$ cat src/rtl/mem_access_unit.sv
// Memory-stage load/store unit: one outstanding word-wide request with byte enables,
// load alignment/extension, misalignment detection and a bounded wait for ack.
module mem_access_unit #(
    parameter int unsigned MAX_WAIT = 255
) (
    input  logic        clk,
    input  logic        rst_n,
    input  logic        op_valid,
    output logic        op_ready,
    input  logic [4:0]  op_code,
    input  logic [31:0] addr,
    input  logic [31:0] store_data,
    input  logic [4:0]  rd_tag,
    output logic        mem_req,
    output logic        mem_we,
    output logic [31:0] mem_addr,
    output logic [3:0]  mem_be,
    output logic [31:0] mem_wdata,
    input  logic        mem_ack,
    input  logic [31:0] mem_rdata,
    output logic        wb_valid,
    output logic [31:0] wb_data,
    output logic [4:0]  wb_tag,
    output logic        stall,
    output logic        misalign,
    output logic        timeout
);
    typedef enum logic [1:0] {IDLE, REQ, DONE} state_t;

    localparam logic [4:0] OP_LW  = 5'b01100;
    localparam logic [4:0] OP_LH  = 5'b01101;
    localparam logic [4:0] OP_LHU = 5'b01110;
    localparam logic [4:0] OP_LB  = 5'b01111;
    localparam logic [4:0] OP_LBU = 5'b10000;
    localparam logic [4:0] OP_SW  = 5'b10001;
    localparam logic [4:0] OP_SH  = 5'b10010;
    localparam logic [4:0] OP_SB  = 5'b10011;

    localparam logic [1:0] SZ_B = 2'd0;
    localparam logic [1:0] SZ_H = 2'd1;
    localparam logic [1:0] SZ_W = 2'd2;

    localparam logic [7:0] CNT_LAST = 8'(MAX_WAIT - 1);

    state_t      state_q;
    logic [7:0]  cnt_q;
    logic        ld_q, sgn_q;
    logic [1:0]  sz_q, k_q;
    logic [4:0]  tag_q;

    logic        op_ready_q, mem_req_q, mem_we_q, wb_valid_q, misalign_q, timeout_q;
    logic [31:0] mem_addr_q, mem_wdata_q, wb_data_q;
    logic [3:0]  mem_be_q;
    logic [4:0]  wb_tag_q;

    logic        dec_mem, dec_ld, dec_sgn, dec_mis;
    logic [1:0]  dec_sz;
    logic [3:0]  dec_be;
    logic [31:0] dec_wdata;

    always_comb begin
        dec_mem = 1'b1;
        dec_ld  = 1'b0;
        dec_sgn = 1'b0;
        dec_sz  = SZ_B;
        unique case (op_code)
            OP_LW:   begin dec_ld = 1'b1; dec_sz = SZ_W; end
            OP_LH:   begin dec_ld = 1'b1; dec_sz = SZ_H; dec_sgn = 1'b1; end
            OP_LHU:  begin dec_ld = 1'b1; dec_sz = SZ_H; end
            OP_LB:   begin dec_ld = 1'b1; dec_sz = SZ_B; dec_sgn = 1'b1; end
            OP_LBU:  begin dec_ld = 1'b1; dec_sz = SZ_B; end
            OP_SW:   dec_sz = SZ_W;
            OP_SH:   dec_sz = SZ_H;
            OP_SB:   dec_sz = SZ_B;
            default: dec_mem = 1'b0;
        endcase

        dec_mis = ((dec_sz == SZ_W) && (addr[1:0] != 2'b00)) ||
                  ((dec_sz == SZ_H) && addr[0]);

        case (dec_sz)
            SZ_B:    begin dec_be = 4'b0001 << addr[1:0]; dec_wdata = {4{store_data[7:0]}}; end
            SZ_H:    begin dec_be = 4'b0011 << addr[1:0]; dec_wdata = {2{store_data[15:0]}}; end
            default: begin dec_be = 4'b1111;              dec_wdata = store_data; end
        endcase
    end

    // Lane extraction works from the latched offset so the result matches the issued request.
    logic [31:0] lane, ld_data;

    always_comb begin
        lane = mem_rdata >> {k_q, 3'b000};
        case (sz_q)
            SZ_B:    ld_data = {{24{sgn_q & lane[7]}}, lane[7:0]};
            SZ_H:    ld_data = {{16{sgn_q & lane[15]}}, lane[15:0]};
            default: ld_data = mem_rdata;
        endcase
    end

    always_ff @(posedge clk or negedge rst_n) begin
        if (!rst_n) begin
            state_q     <= IDLE;
            cnt_q       <= '0;
            ld_q        <= 1'b0;
            sgn_q       <= 1'b0;
            sz_q        <= SZ_B;
            k_q         <= '0;
            tag_q       <= '0;
            op_ready_q  <= 1'b1;
            mem_req_q   <= 1'b0;
            mem_we_q    <= 1'b0;
            mem_addr_q  <= '0;
            mem_be_q    <= '0;
            mem_wdata_q <= '0;
            wb_valid_q  <= 1'b0;
            wb_data_q   <= '0;
            wb_tag_q    <= '0;
            misalign_q  <= 1'b0;
            timeout_q   <= 1'b0;
        end else begin
            wb_valid_q <= 1'b0;
            misalign_q <= 1'b0;
            timeout_q  <= 1'b0;
            case (state_q)
                IDLE: begin
                    if (op_valid && dec_mem) begin
                        ld_q       <= dec_ld;
                        sgn_q      <= dec_sgn;
                        sz_q       <= dec_sz;
                        k_q        <= addr[1:0];
                        tag_q      <= rd_tag;
                        cnt_q      <= '0;
                        op_ready_q <= 1'b0;
                        if (dec_mis) begin
                            state_q    <= DONE;
                            misalign_q <= 1'b1;
                        end else begin
                            state_q     <= REQ;
                            mem_req_q   <= 1'b1;
                            mem_we_q    <= ~dec_ld;
                            mem_addr_q  <= {addr[31:2], 2'b00};
                            mem_be_q    <= dec_be;
                            mem_wdata_q <= dec_wdata;
                        end
                    end
                end
                REQ: begin
                    // Ack wins over an expiring counter in the same cycle.
                    if (mem_ack) begin
                        state_q   <= DONE;
                        mem_req_q <= 1'b0;
                        if (ld_q) begin
                            wb_valid_q <= 1'b1;
                            wb_data_q  <= ld_data;
                            wb_tag_q   <= tag_q;
                        end
                    end else if (cnt_q == CNT_LAST) begin
                        state_q   <= DONE;
                        mem_req_q <= 1'b0;
                        timeout_q <= 1'b1;
                    end else begin
                        cnt_q <= cnt_q + 8'd1;
                    end
                end
                DONE: begin
                    state_q    <= IDLE;
                    op_ready_q <= 1'b1;
                end
                default: begin
                    state_q    <= IDLE;
                    op_ready_q <= 1'b1;
                    mem_req_q  <= 1'b0;
                end
            endcase
        end
    end

    assign op_ready  = op_ready_q;
    assign stall     = ~op_ready_q;
    assign mem_req   = mem_req_q;
    assign mem_we    = mem_we_q;
    assign mem_addr  = mem_addr_q;
    assign mem_be    = mem_be_q;
    assign mem_wdata = mem_wdata_q;
    assign wb_valid  = wb_valid_q;
    assign wb_data   = wb_data_q;
    assign wb_tag    = wb_tag_q;
    assign misalign  = misalign_q;
    assign timeout   = timeout_q;

endmodule

$ cat config.mk
export PLATFORM = asap7
export DESIGN_NAME = mem_access_unit
export DESIGN_NICKNAME = d
export VERILOG_FILES = /design/src/rtl/mem_access_unit.sv
export SDC_FILE = /design/constraint.sdc
export NUM_CORES = 1
export LEC_CHECK = 0
export BUFFER_PORTS_ARGS = -buffer_cell BUFx3_ASAP7_75t_R
export CAP_MARGIN = 30
export CORE_MARGIN = 1
export CORE_UTILIZATION = 35
export CORNER = WC
export DETAILED_ROUTE_END_ITERATION = 12
export GPL_TIMING_DRIVEN = 0
export SLEW_MARGIN = 20
export SYNTH_ARGS = -nofsm -noshare
export SYNTH_HDL_FRONTEND = slang
export SYNTH_SLANG_ARGS = --single-unit
$ cat constraint.sdc
# times in ps, capacitances in fF
create_clock -name clk -period 520 [get_ports clk]
set_input_delay 26 -clock clk [delete_from_list [all_inputs] [get_ports clk]]
set_output_delay 26 -clock clk [all_outputs]
set_load 5 [all_outputs]
; After elaboration in Yosys (flattened, before gate mapping)
; Index checks and enable logic that the tools add are counted.
[word_totals]
ff_bits = 130
latchBits = 0
mem_bits_rw = 0
romBits = 0
inputBits = 110
elab_cells = 101
memories = 0
[classes]
n_addsub = 1
multipliers = 0
div = 0
magnitude_cmp = 0
n_eq_ne = 19
shifts = 3
muxes = 32
bitwise = 7
n_reduce_logical = 21
[op_table]
columns = cell, n
row1 = 32-bit case mux with 2 select lines, 2
row2 = 32-bit by 5-bit >> shifter with 16-bit output, 1
row3 = 8-bit 2-to-1 mux, 3
row4 = 5-bit by 4-bit == test with 1-bit output (second input constant), 4
row5 = 5-bit == test (second input constant), 4
row6 = 1-bit 2-to-1 mux, 17
row7 = 8-bit case mux with 2 select lines, 1
row8 = 8-bit by 1-bit adder with 8-bit output (second input constant), 1
row9 = 8-bit == test (second input constant), 1
row10 = 2-bit 2-to-1 mux, 4
row11 = 2-bit inequality test (second input constant), 4
row12 = 2-bit case mux with 2 select lines, 2
row13 = 4-bit case mux with 2 select lines, 1
row14 = 4-bit AND reduction, 2
row15 = 8-bit OR reduction, 1
row16 = 2-bit by 1-bit == test with 1-bit output (second input constant), 3
row17 = 2-bit logical NOT, 3
row18 = 2-bit AND reduction, 3
row19 = 3-bit AND reduction, 2
row20 = 1-bit inverter, 5
row21 = 5-bit OR reduction, 1
row22 = 2-bit == test (second input constant), 2
row23 = 2-bit nonzero test, 2
row24 = 2-bit OR reduction, 2
row25 = other kinds (9), 12

; Logic depth before layout (Yosys ltp)
; Gate-level depths: netlist (run 1).
[logic_depth]
depth_word = 9
depth_mapped = 9

; Least setup slack after synthesis (run 1)
; OpenSTA, ideal clock, no wires.
[synth_path]
path_kind = reg-to-reg
from = register k_q[1]
to = register wb_data_q[22], in the netlist wb_data[22]
setup_time_ps = 34.6
arrival_ps = 403.3
t_required_ps = 485.4
path_slack_ps = 82.0
stages_incl_launch_ff = 8
period_less_slack_ps = 438.0
path_cell_list = DFFASRHQNx1 INVx1 OA211x2 NOR2x1 OR2x2 OA211x2 BUFx2 OA22x2
[synth_between]
elab_chain_len = 3
elab_cells_between_ends = 4
classes_between = shift: 1 / mux: 1 / bitwise: 2
[synth_lines]
columns = element, line
row1 = "start, declared", 48  ; logic [1:0] sz_q, k_q;
row2 = "start signal, assigned", 130  ; k_q <= addr[1:0];
row3 = 32-bit by 5-bit >> shifter with 16-bit output *, 92  ; lane = mem_rdata >> {k_q, 3'b000};
row4 = "1-bit bitwise AND, on equally long branches", "95, 94"
row5 = 32-bit case mux with 2 select lines *, 93  ; case (sz_q)
row6 = "end signal, assigned", 154  ; wb_data_q <= ld_data;
row7 = "end, declared", 52  ; logic [31:0] mem_addr_q, mem_wdata_q, wb_data_q;
; Every way passes the cells marked *; elsewhere a longest branch is shown, timed or not.
; A chain may end at the register's enable or synchronous reset.

; Worst setup path in the final report (run 1)
[layout_path]
from = register k_q[1]
to = register wb_data_q[29], in the netlist wb_data[29]
; The elaborated chain is that of the path after synthesis.

==> run summary, run 1 <==
Run status = finished clean
CTS buffer count = 17
Core Rows = 63
Post-DR vias/cell = 6.377
Post-CTS setup buffer count = 0
Critical path launch point type = register
ANT nets after route = 0
Synth warn = 1
Unrepaired setup endpoints after global routing = false
Mean post-synth cell area = 0.1387 um^2
Worst reg2reg endpoint = wb_data[29]
Commonest non-fill, non-tap cell in the layout = BUFx2
Final critical-path required period = 483.1 ps
Crit path max fanout = 10
Total wire length = 2895 um
Cells after Synth = 738
WP data required = 610 ps
Vias in the first global route = 8701
Sequential area share after synthesis = 48.13%
Max-slew headroom = 55.35%
Core Area = 290.3 um^2
Crit path capture type = register
Worst hold path depth = 4
Worst Setup SP = k_q[1]
Nets@finish = 1422
GRT overflow = 0
# IOs = 222
First DRT Iteration DRCs = 194
Cell area after layout = 151.5 um^2
Slew Limit Fails = 0
WL/cell = 1.997 um
Worst endpoint data arrival time = 574 ps
Setup-failing EPs final = 0
CTS tree = done
Clk_skew = 7.877 ps
Initial core utilization = 35.28%
Worst R2R Path Depth = 7
LEAKAGE = 1650 nW
Total Routing Usage GR = 9.544%
DRC = 0
First-pass GRT wire length = 4451 um
Synthesis-to-finish area growth = 47.97%
Max VDD drop = 2.218 mV
Max Freq = 2.070 GHz
Synthesized cell area = 102.4 um^2
Vias = 9246
Unique masters post-synth = 33
Clock-pin slew on the worst setup and hold paths = 24 ps
Max-cap violations = 0
Worst-Skew Late Latency = 123 ps
DIE AREA = 365.0 um^2
Worst flop-to-flop path startpoint = k_q[1]
GP Congestion = 0.5617
Buffers on Ports = 219
Commonest cells after routing, fill and taps aside = BUFx2 (241), BUFx3 (226), INVx1 (138)
Crit path capture = wb_data[29]
Largest net degree at the start of global routing = 55
Post-synth top area share = 48.13%
Final hold violations = 0
Number of synthesized register bits = 130
Main area contributors after synthesis = DFFASRHQNx1 (48%), OA21x2 (9.3%), INVx1 (5.9%)
Worst Hold Class = in -> reg
Reg-to-reg setup timing slack = 37 ps
Fin crit share = 92.90%
First-pass DRT Iterations = 4
Num Clock Sinks = 130
Die width = 19.10 um
Pre-CTS WS = 25.66 ps
Pwr Density = 7687 mW/mm^2
Setup tns final = 0 ps
Final Worst Setup Slack = 36.94 ps
Cell taking the most area after synthesis = DFFASRHQNx1
Die span in y = 19.10 um
Placed inst area = 131.8 um^2
CTS Buffer Depth = 2
Worst Tran Pin Value = 142.9 ps
Hpwl dp = 2077 um
Antenna cells = 0
CP Class = reg -> reg
Share of layout cells above drive strength 1 = 52.34%
Root Buffer Master = BUFx4
CTS H-tree lvls = 4
-- registers in the layout (all words and copies together), names as in the netlist, 4 cells and up --
signal	cells
cnt_q	8
wb_data	32
mem_addr	30
mem_wdata	32
tag_q	5
wb_tag	5
mem_be	4
-- where the power goes --
group / internal (mW) / switching (mW)
Clock: 0.127 / 0.101
Sequential: 0.342 / 0.0345
Combinational: 0.252 / 0.306
-- cells by family after synthesis --
kind of cell	after synthesis	synth area share, %
flops	130	48.13
xor+xnor	3	0.4699
other cells	2	0.08543
buf+inv	195	10.54
simple gates	184	16.37
compound gates	224	24.41
-- per-stage QoR --
step           total power, mW  utilization [%]  std cells  hold slack, ps
2_1_floorplan           0.7429                -        868          -16.84
3_3_place_gp            0.9164            45.10       1213           54.14
3_5_place_dp            0.9186            45.39       1215           42.37
4_1_cts                  1.170            52.04       1444          0.6097
5_1_grt                  1.203            52.20       1450           2.506
6_report                 1.165            52.20       1450           8.684
-- synth_stat cells --
cell type,instances
INVx1,139
DFFASRHQNx1,130
OA21x2,93
OR3x1,52
BUFx2,37
AND2x2,34
AO21x1,34
NAND2x1,34
OR4x1,29
OA211x2,28
AND3x1,18
AO22x1,17
OA22x2,16
AOI21x1,14
AO221x1,10
NOR2x1,9
BUFx3,8
BUFx6f,7
OAI21x1,4
OR2x2,4
INVx2,3
NOR3x1,3
AO32x1,2
AOI22x1,2
OAI22x1,2
XOR2x2,2
AO222x2,1
AO22x2,1
BUFx4f,1
OR5x1,1
TIEHIx1,1
TIELOx1,1
XNOR2x2,1
-- worst max-delay path, stage by stage (launching register included) --
cell and delay, ps:
DFFASRHQNx1 119, INVx2 47, OA211x2 74, NOR2x1 27
OR2x2 33, OA211x2 53, BUFx2 55, OA22x2 41
-- layer usage --
| layer | up-vias | wire [um] | global-route usage (%) |
|---|---|---|---|
| M1 | 3494 | - | - |
| M2 | 5053 | 1110 | 21.62 |
| M3 | 599 | 1365 | 18.84 |
| M4 | 100 | 341 | 4.085 |
| M5 | 0 | 77 | 2.260 |
| M6 | 0 | 0 | 0 |
| M7 | - | 0 | 0 |
-- repair_timing --
| action | CTS | global route |
|---|---|---|
| hold endpoints to repair | 232 | 6 |
| endpoints found under the setup margin | 0 | 10 |
| hold buffers | 198 | 6 |
-- worst min-delay path by stage --
stage,start,to,slack [ps]
global placement,addr[1],mem_be[0],54
floorplan,rst_n,op_ready,-17
global route,store_data[28],mem_wdata[28],3
detailed placement,rst_n,wb_data[9],42
finish,store_data[28],mem_wdata[28],9
CTS,store_data[26],mem_wdata[26],0.6
-- area by class of cell --
cell class | count | area [um^2]
fill | 1587 | 138.7
multi-input combinational | 411 | 42.24
sequential | 130 | 49.28
timing repair buffer | 425 | 34.95
clock buffer | 20 | 3.820
inverter | 142 | 6.269
clock inverter | 11 | 0.9769
tie | 132 | 5.774
tap | 126 | 3.674
buffer | 53 | 4.534
Power figures use the tool's default switching activity.
==> run 2: changes to the inputs <==
--- a/config.mk
+++ b/config.mk
@@ -5,13 +5,14 @@
 export SDC_FILE = /design/constraint.sdc
 export NUM_CORES = 1
 export LEC_CHECK = 0
+export ABC_CLOCK_PERIOD_IN_PS = 520
 export BUFFER_PORTS_ARGS = -buffer_cell BUFx3_ASAP7_75t_R
 export CAP_MARGIN = 30
 export CORE_MARGIN = 1
 export CORE_UTILIZATION = 35
 export CORNER = WC
 export DETAILED_ROUTE_END_ITERATION = 12
-export GPL_TIMING_DRIVEN = 0
+export RECOVER_POWER = 25
 export SLEW_MARGIN = 20
 export SYNTH_ARGS = -nofsm -noshare
 export SYNTH_HDL_FRONTEND = slang
==> run summary, run 2 (synthesized netlist as in run 1, its figures left out) <==
Filler-free cell count of the finished design = 1416
Post-CTS setup buffer count = 0
Unrepaired setup endpoints after global routing = false
Worst Setup SP = k_q[0]
Clk_skew = 7.025 ps
Crit path capture type = register
Max-cap violations = 0
Placed Instances = 1180
Die span in y = 19.10 um
Max VDD drop = 2.194 mV
WHS = 5.937 ps
Num Clock Sinks = 130
WL/cell = 1.952 um
DRC = 0
Worst Tran Pin Value = 498.2 ps
GP Congestion = 0.5533
Commonest non-fill, non-tap cell in the layout = BUFx3
Violated checks = slew limit
Clock-pin slew on the worst setup and hold paths = 23 ps
Buffers on Ports = 219
CTS buffer count = 17
DIE AREA = 365.0 um^2
Slew Limit Fails = 71
Worst-Skew Late Latency = 122 ps
# IOs = 222
Critical path launch point type = register
LEAKAGE = 1552 nW
Max Freq = 2.006 GHz
Worst reg2reg endpoint = wb_data[16]
GRT overflow = 0
Worst endpoint data arrival time = 587 ps
Setup tns final = 0 ps
Max-slew headroom = -55.68%
WP data required = 609 ps
Root Buffer Master = BUFx4
CP Class = reg -> reg
ANT nets after route = 0
CTS Buffer Depth = 2
Worst hold path depth = 4
CTS H-tree lvls = 4
Setup-failing EPs final = 0
Vias = 9051
Worst Hold End = mem_wdata[28]
First-pass GRT wire length = 4325 um
Antenna cells = 0
Total wire length = 2764 um
Nets@finish = 1387
Hold_buf cts = 201
Commonest cells after routing, fill and taps aside = BUFx3 (222), BUFx2 (220), INVx1 (139)
Pwr Density = 7852 mW/mm^2
Worst flop-to-flop path startpoint = k_q[0]
Worst R2R Path Depth = 5
Fin crit share = 95.87%
First DRT Iteration DRCs = 202
Power Total = 1.161 mW
Die width = 19.10 um
Initial core utilization = 35.28%
Total Routing Usage GR = 9.220%
Core Rows = 63
First-pass DRT Iterations = 4
Post-DR vias/cell = 6.392
Final hold violations = 0
Crit path max fanout = 22
Final critical-path required period = 498.5 ps
Share of layout cells above drive strength 1 = 51.01%
Largest net degree at the start of global routing = 71
Reg-to-reg setup timing slack = 21 ps
Worst Hold Class = in -> reg
Worst hold start = store_data[28]
CTS tree = done
Core Area = 290.3 um^2
Hpwl dp = 1883 um
Synthesis-to-finish area growth = 44.44%
Run status = complete, but fails checks
Vias in the first global route = 8502
## run 2: stage by stage
stage / util [%] / setup WS (ps) / area [um^2]
after floorplan: - / 82.02 / 108.1
after global placement: 44.18 / 43.30 / 128.2
after detailed placement: 44.18 / 35.62 / 128.2
after CTS: 50.98 / 27.91 / 148.0
after global routing: 50.95 / 10.18 / 147.9
final: 50.95 / 21.47 / 147.9
## run 2: worst max-delay path, stage by stage (launching register included)
cell	delay (ps)
DFFASRHQNx1	122
BUFx2	97
AND2x2	69
AO22x1	44
OA211x2	78
OA22x2	49
## run 2: worst max path at each step
stage | slack (ps) | end | cells after the start
after floorplan | 82 | wb_data[22] | 7
after global placement | 43 | wb_data[24] | 5
after detailed placement | 36 | wb_data[28] | 5
after CTS | 28 | wb_data[21] | 5
after global routing | 10 | wb_data[21] | 5
final | 21 | wb_data[16] | 5
## run 2: area by class of cell
cell class,count,area (um^2)
well taps,126,3.674
fillers,1617,142.4
multi-input cells,411,42.24
clock inverters,10,0.9185
clock buffers,22,4.068
repair buffers,443,35.69
tie cells,132,5.774
flip-flops and latches,130,49.28
inverters,142,6.255
## run 2: power by group
group | switching [mW] | total, mW | internal [mW]
sequential | 0.0355 | 0.378 | 0.343
clock | 0.0998 | 0.233 | 0.133
combinational | 0.302 | 0.550 | 0.247
## run 2: layer usage
metal	track usage (%)	wire length, um	vias to the layer above
M2	21.40	1065	4952
M6	0	0	0
M1	-	-	3425
M4	4.193	345	96
M3	17.62	1276	576
M5	2.170	76	2
M7	0	0	-
==> run 3: changes to the inputs <==
--- a/config.mk
+++ b/config.mk
@@ -8,10 +8,13 @@
 export ABC_CLOCK_PERIOD_IN_PS = 520
 export BUFFER_PORTS_ARGS = -buffer_cell BUFx3_ASAP7_75t_R
 export CAP_MARGIN = 30
+export CELL_PAD_IN_SITES_DETAIL_PLACEMENT = 1
+export CELL_PAD_IN_SITES_GLOBAL_PLACEMENT = 1
 export CORE_MARGIN = 1
 export CORE_UTILIZATION = 35
 export CORNER = WC
 export DETAILED_ROUTE_END_ITERATION = 12
+export PLACE_DENSITY_LB_ADDON = 0.1
 export RECOVER_POWER = 25
 export SLEW_MARGIN = 20
 export SYNTH_ARGS = -nofsm -noshare
==> run summary, run 3 (synthesized netlist as in run 1, its figures left out) <==
Worst hold start = addr[0]
Pre-CTS WS = 63.07 ps
CP Class = reg -> reg
Hpwl dp = 1944 um
Total wire length = 2899 um
Antenna cells = 0
Total Routing Usage GR = 9.611%
Vias in the first global route = 8756
Max Freq = 2.088 GHz
Worst Tran Pin Value = 446.5 ps
Run status = complete, but fails checks
Max VDD drop = 2.206 mV
Crit path capture type = register
LEAKAGE = 1545 nW
Worst-Skew Late Latency = 125 ps
Nets@finish = 1383
DRC = 0
CTS tree = done
Worst Hold Class = in -> reg
Largest net degree at the start of global routing = 65
Share of layout cells above drive strength 1 = 50.86%
CTS buffer count = 17
Clock-pin slew on the worst setup and hold paths = 23 ps
Initial core utilization = 35.28%
Final Core Density = 50.81%
Num Clock Sinks = 130
Worst reg2reg endpoint = wb_data[12]
Die span in y = 19.10 um
WP data required = 611 ps
WHS = 4.282 ps
Pwr Density = 7846 mW/mm^2
First-pass GRT wire length = 4510 um
Core Rows = 63
Synthesis-to-finish area growth = 44.04%
Commonest non-fill, non-tap cell in the layout = BUFx3
Commonest cells after routing, fill and taps aside = BUFx3 (221), BUFx2 (215), INVx1 (139)
Setup tns final = 0 ps
Buffers on Ports = 219
Final Worst Setup Slack = 40.98 ps
ANT nets after route = 0
Final hold violations = 0
Critical path launch point type = register
Die width = 19.10 um
DIE AREA = 365.0 um^2
Power Total = 1.157 mW
Reg-to-reg setup timing slack = 41 ps
Hold_buf cts = 197
FILL cells = 2119
Crit path max fanout = 17
Worst endpoint data arrival time = 570 ps
WL/cell = 2.053 um
# IOs = 222
Worst flop-to-flop path startpoint = state_q[1]
Final critical-path required period = 479.0 ps
Unrepaired setup endpoints after global routing = false
Slew Limit Fails = 65
Cell area after layout = 147.5 um^2
Max-cap violations = 0
Clk_skew = 9.114 ps
Worst hold path depth = 5
First DRT Iteration DRCs = 161
Violated checks = slew limit
Worst R2R Path Depth = 7
CTS H-tree lvls = 4
Sequential cell area = 49.28 um^2
Post-CTS setup buffer count = 0
Setup-failing EPs final = 0
Placed Instances = 1179
Placed inst area = 128.1 um^2
GRT overflow = 0
Max-slew headroom = -39.52%
Multi-input gate area = 42.24 um^2
Root Buffer Master = BUFx4
First-pass DRT Iterations = 4
Filler-free cell count of the finished design = 1412
Post-DR vias/cell = 6.374
Core Area = 290.3 um^2
Vias = 9000
Worst Hold End = mem_be[2]
GP Congestion = 0.5423
CTS Buffer Depth = 2
Fin crit share = 92.12%
==> run 3: cell types whose count changed in the layout (fill, tap and decap cells not counted), sizes merged <==
| cell | change |
|---|---|
| BUF | -7 |
| INV | +3 |
==> run 3: area by class of cell <==
class / instances / share of cell area (%)
sequential: 130 / 33.41
clock buffer: 19 / 2.382
timing repair buffer: 439 / 24.05
tie: 132 / 3.915
multi-input combinational: 411 / 28.64
inverter: 142 / 4.241
clock inverter: 13 / 0.8699
tap: 126 / 2.491
==> run 3: critical path: stages, from the launching register on <==
cell	delay, ps
DFFASRHQNx1	107
INVx1	49
OR4x1	49
BUFx2	70
AO21x1	66
AO221x1	46
BUFx2	27
OA21x2	30
==> run 3: worst max-delay path by stage <==
| stage | startpoint | end | slack, ps | cells past startpoint |
|---|---|---|---|---|
| 2_1_floorplan | k_q[1] | wb_data[22] | 82 | 7 |
| 3_3_place_gp | k_q[0] | wb_data[25] | 63 | 5 |
| 3_5_place_dp | k_q[0] | wb_data[19] | 63 | 5 |
| 4_1_cts | state_q[1] | wb_data[10] | 37 | 7 |
| 5_1_grt | state_q[1] | wb_data[10] | 24 | 7 |
| 6_report | state_q[1] | wb_data[12] | 41 | 7 |
==> run 3: metal layers <==
layer / up-vias / track usage [%] / routed length, um
M1: 3417 / - / -
M4: 135 / 3.601 / 242
M5: 0 / 3.025 / 119
M7: - / 0 / 0
M3: 476 / 19.05 / 1390
M2: 4972 / 21.50 / 1146
M6: 0 / 0 / 0
==> run 3: power breakdown <==
part	internal [mW]	switching (mW)	total [mW]
sequential	0.342	0.0349	0.378
clock	0.121	0.107	0.228
combinational	0.247	0.304	0.552
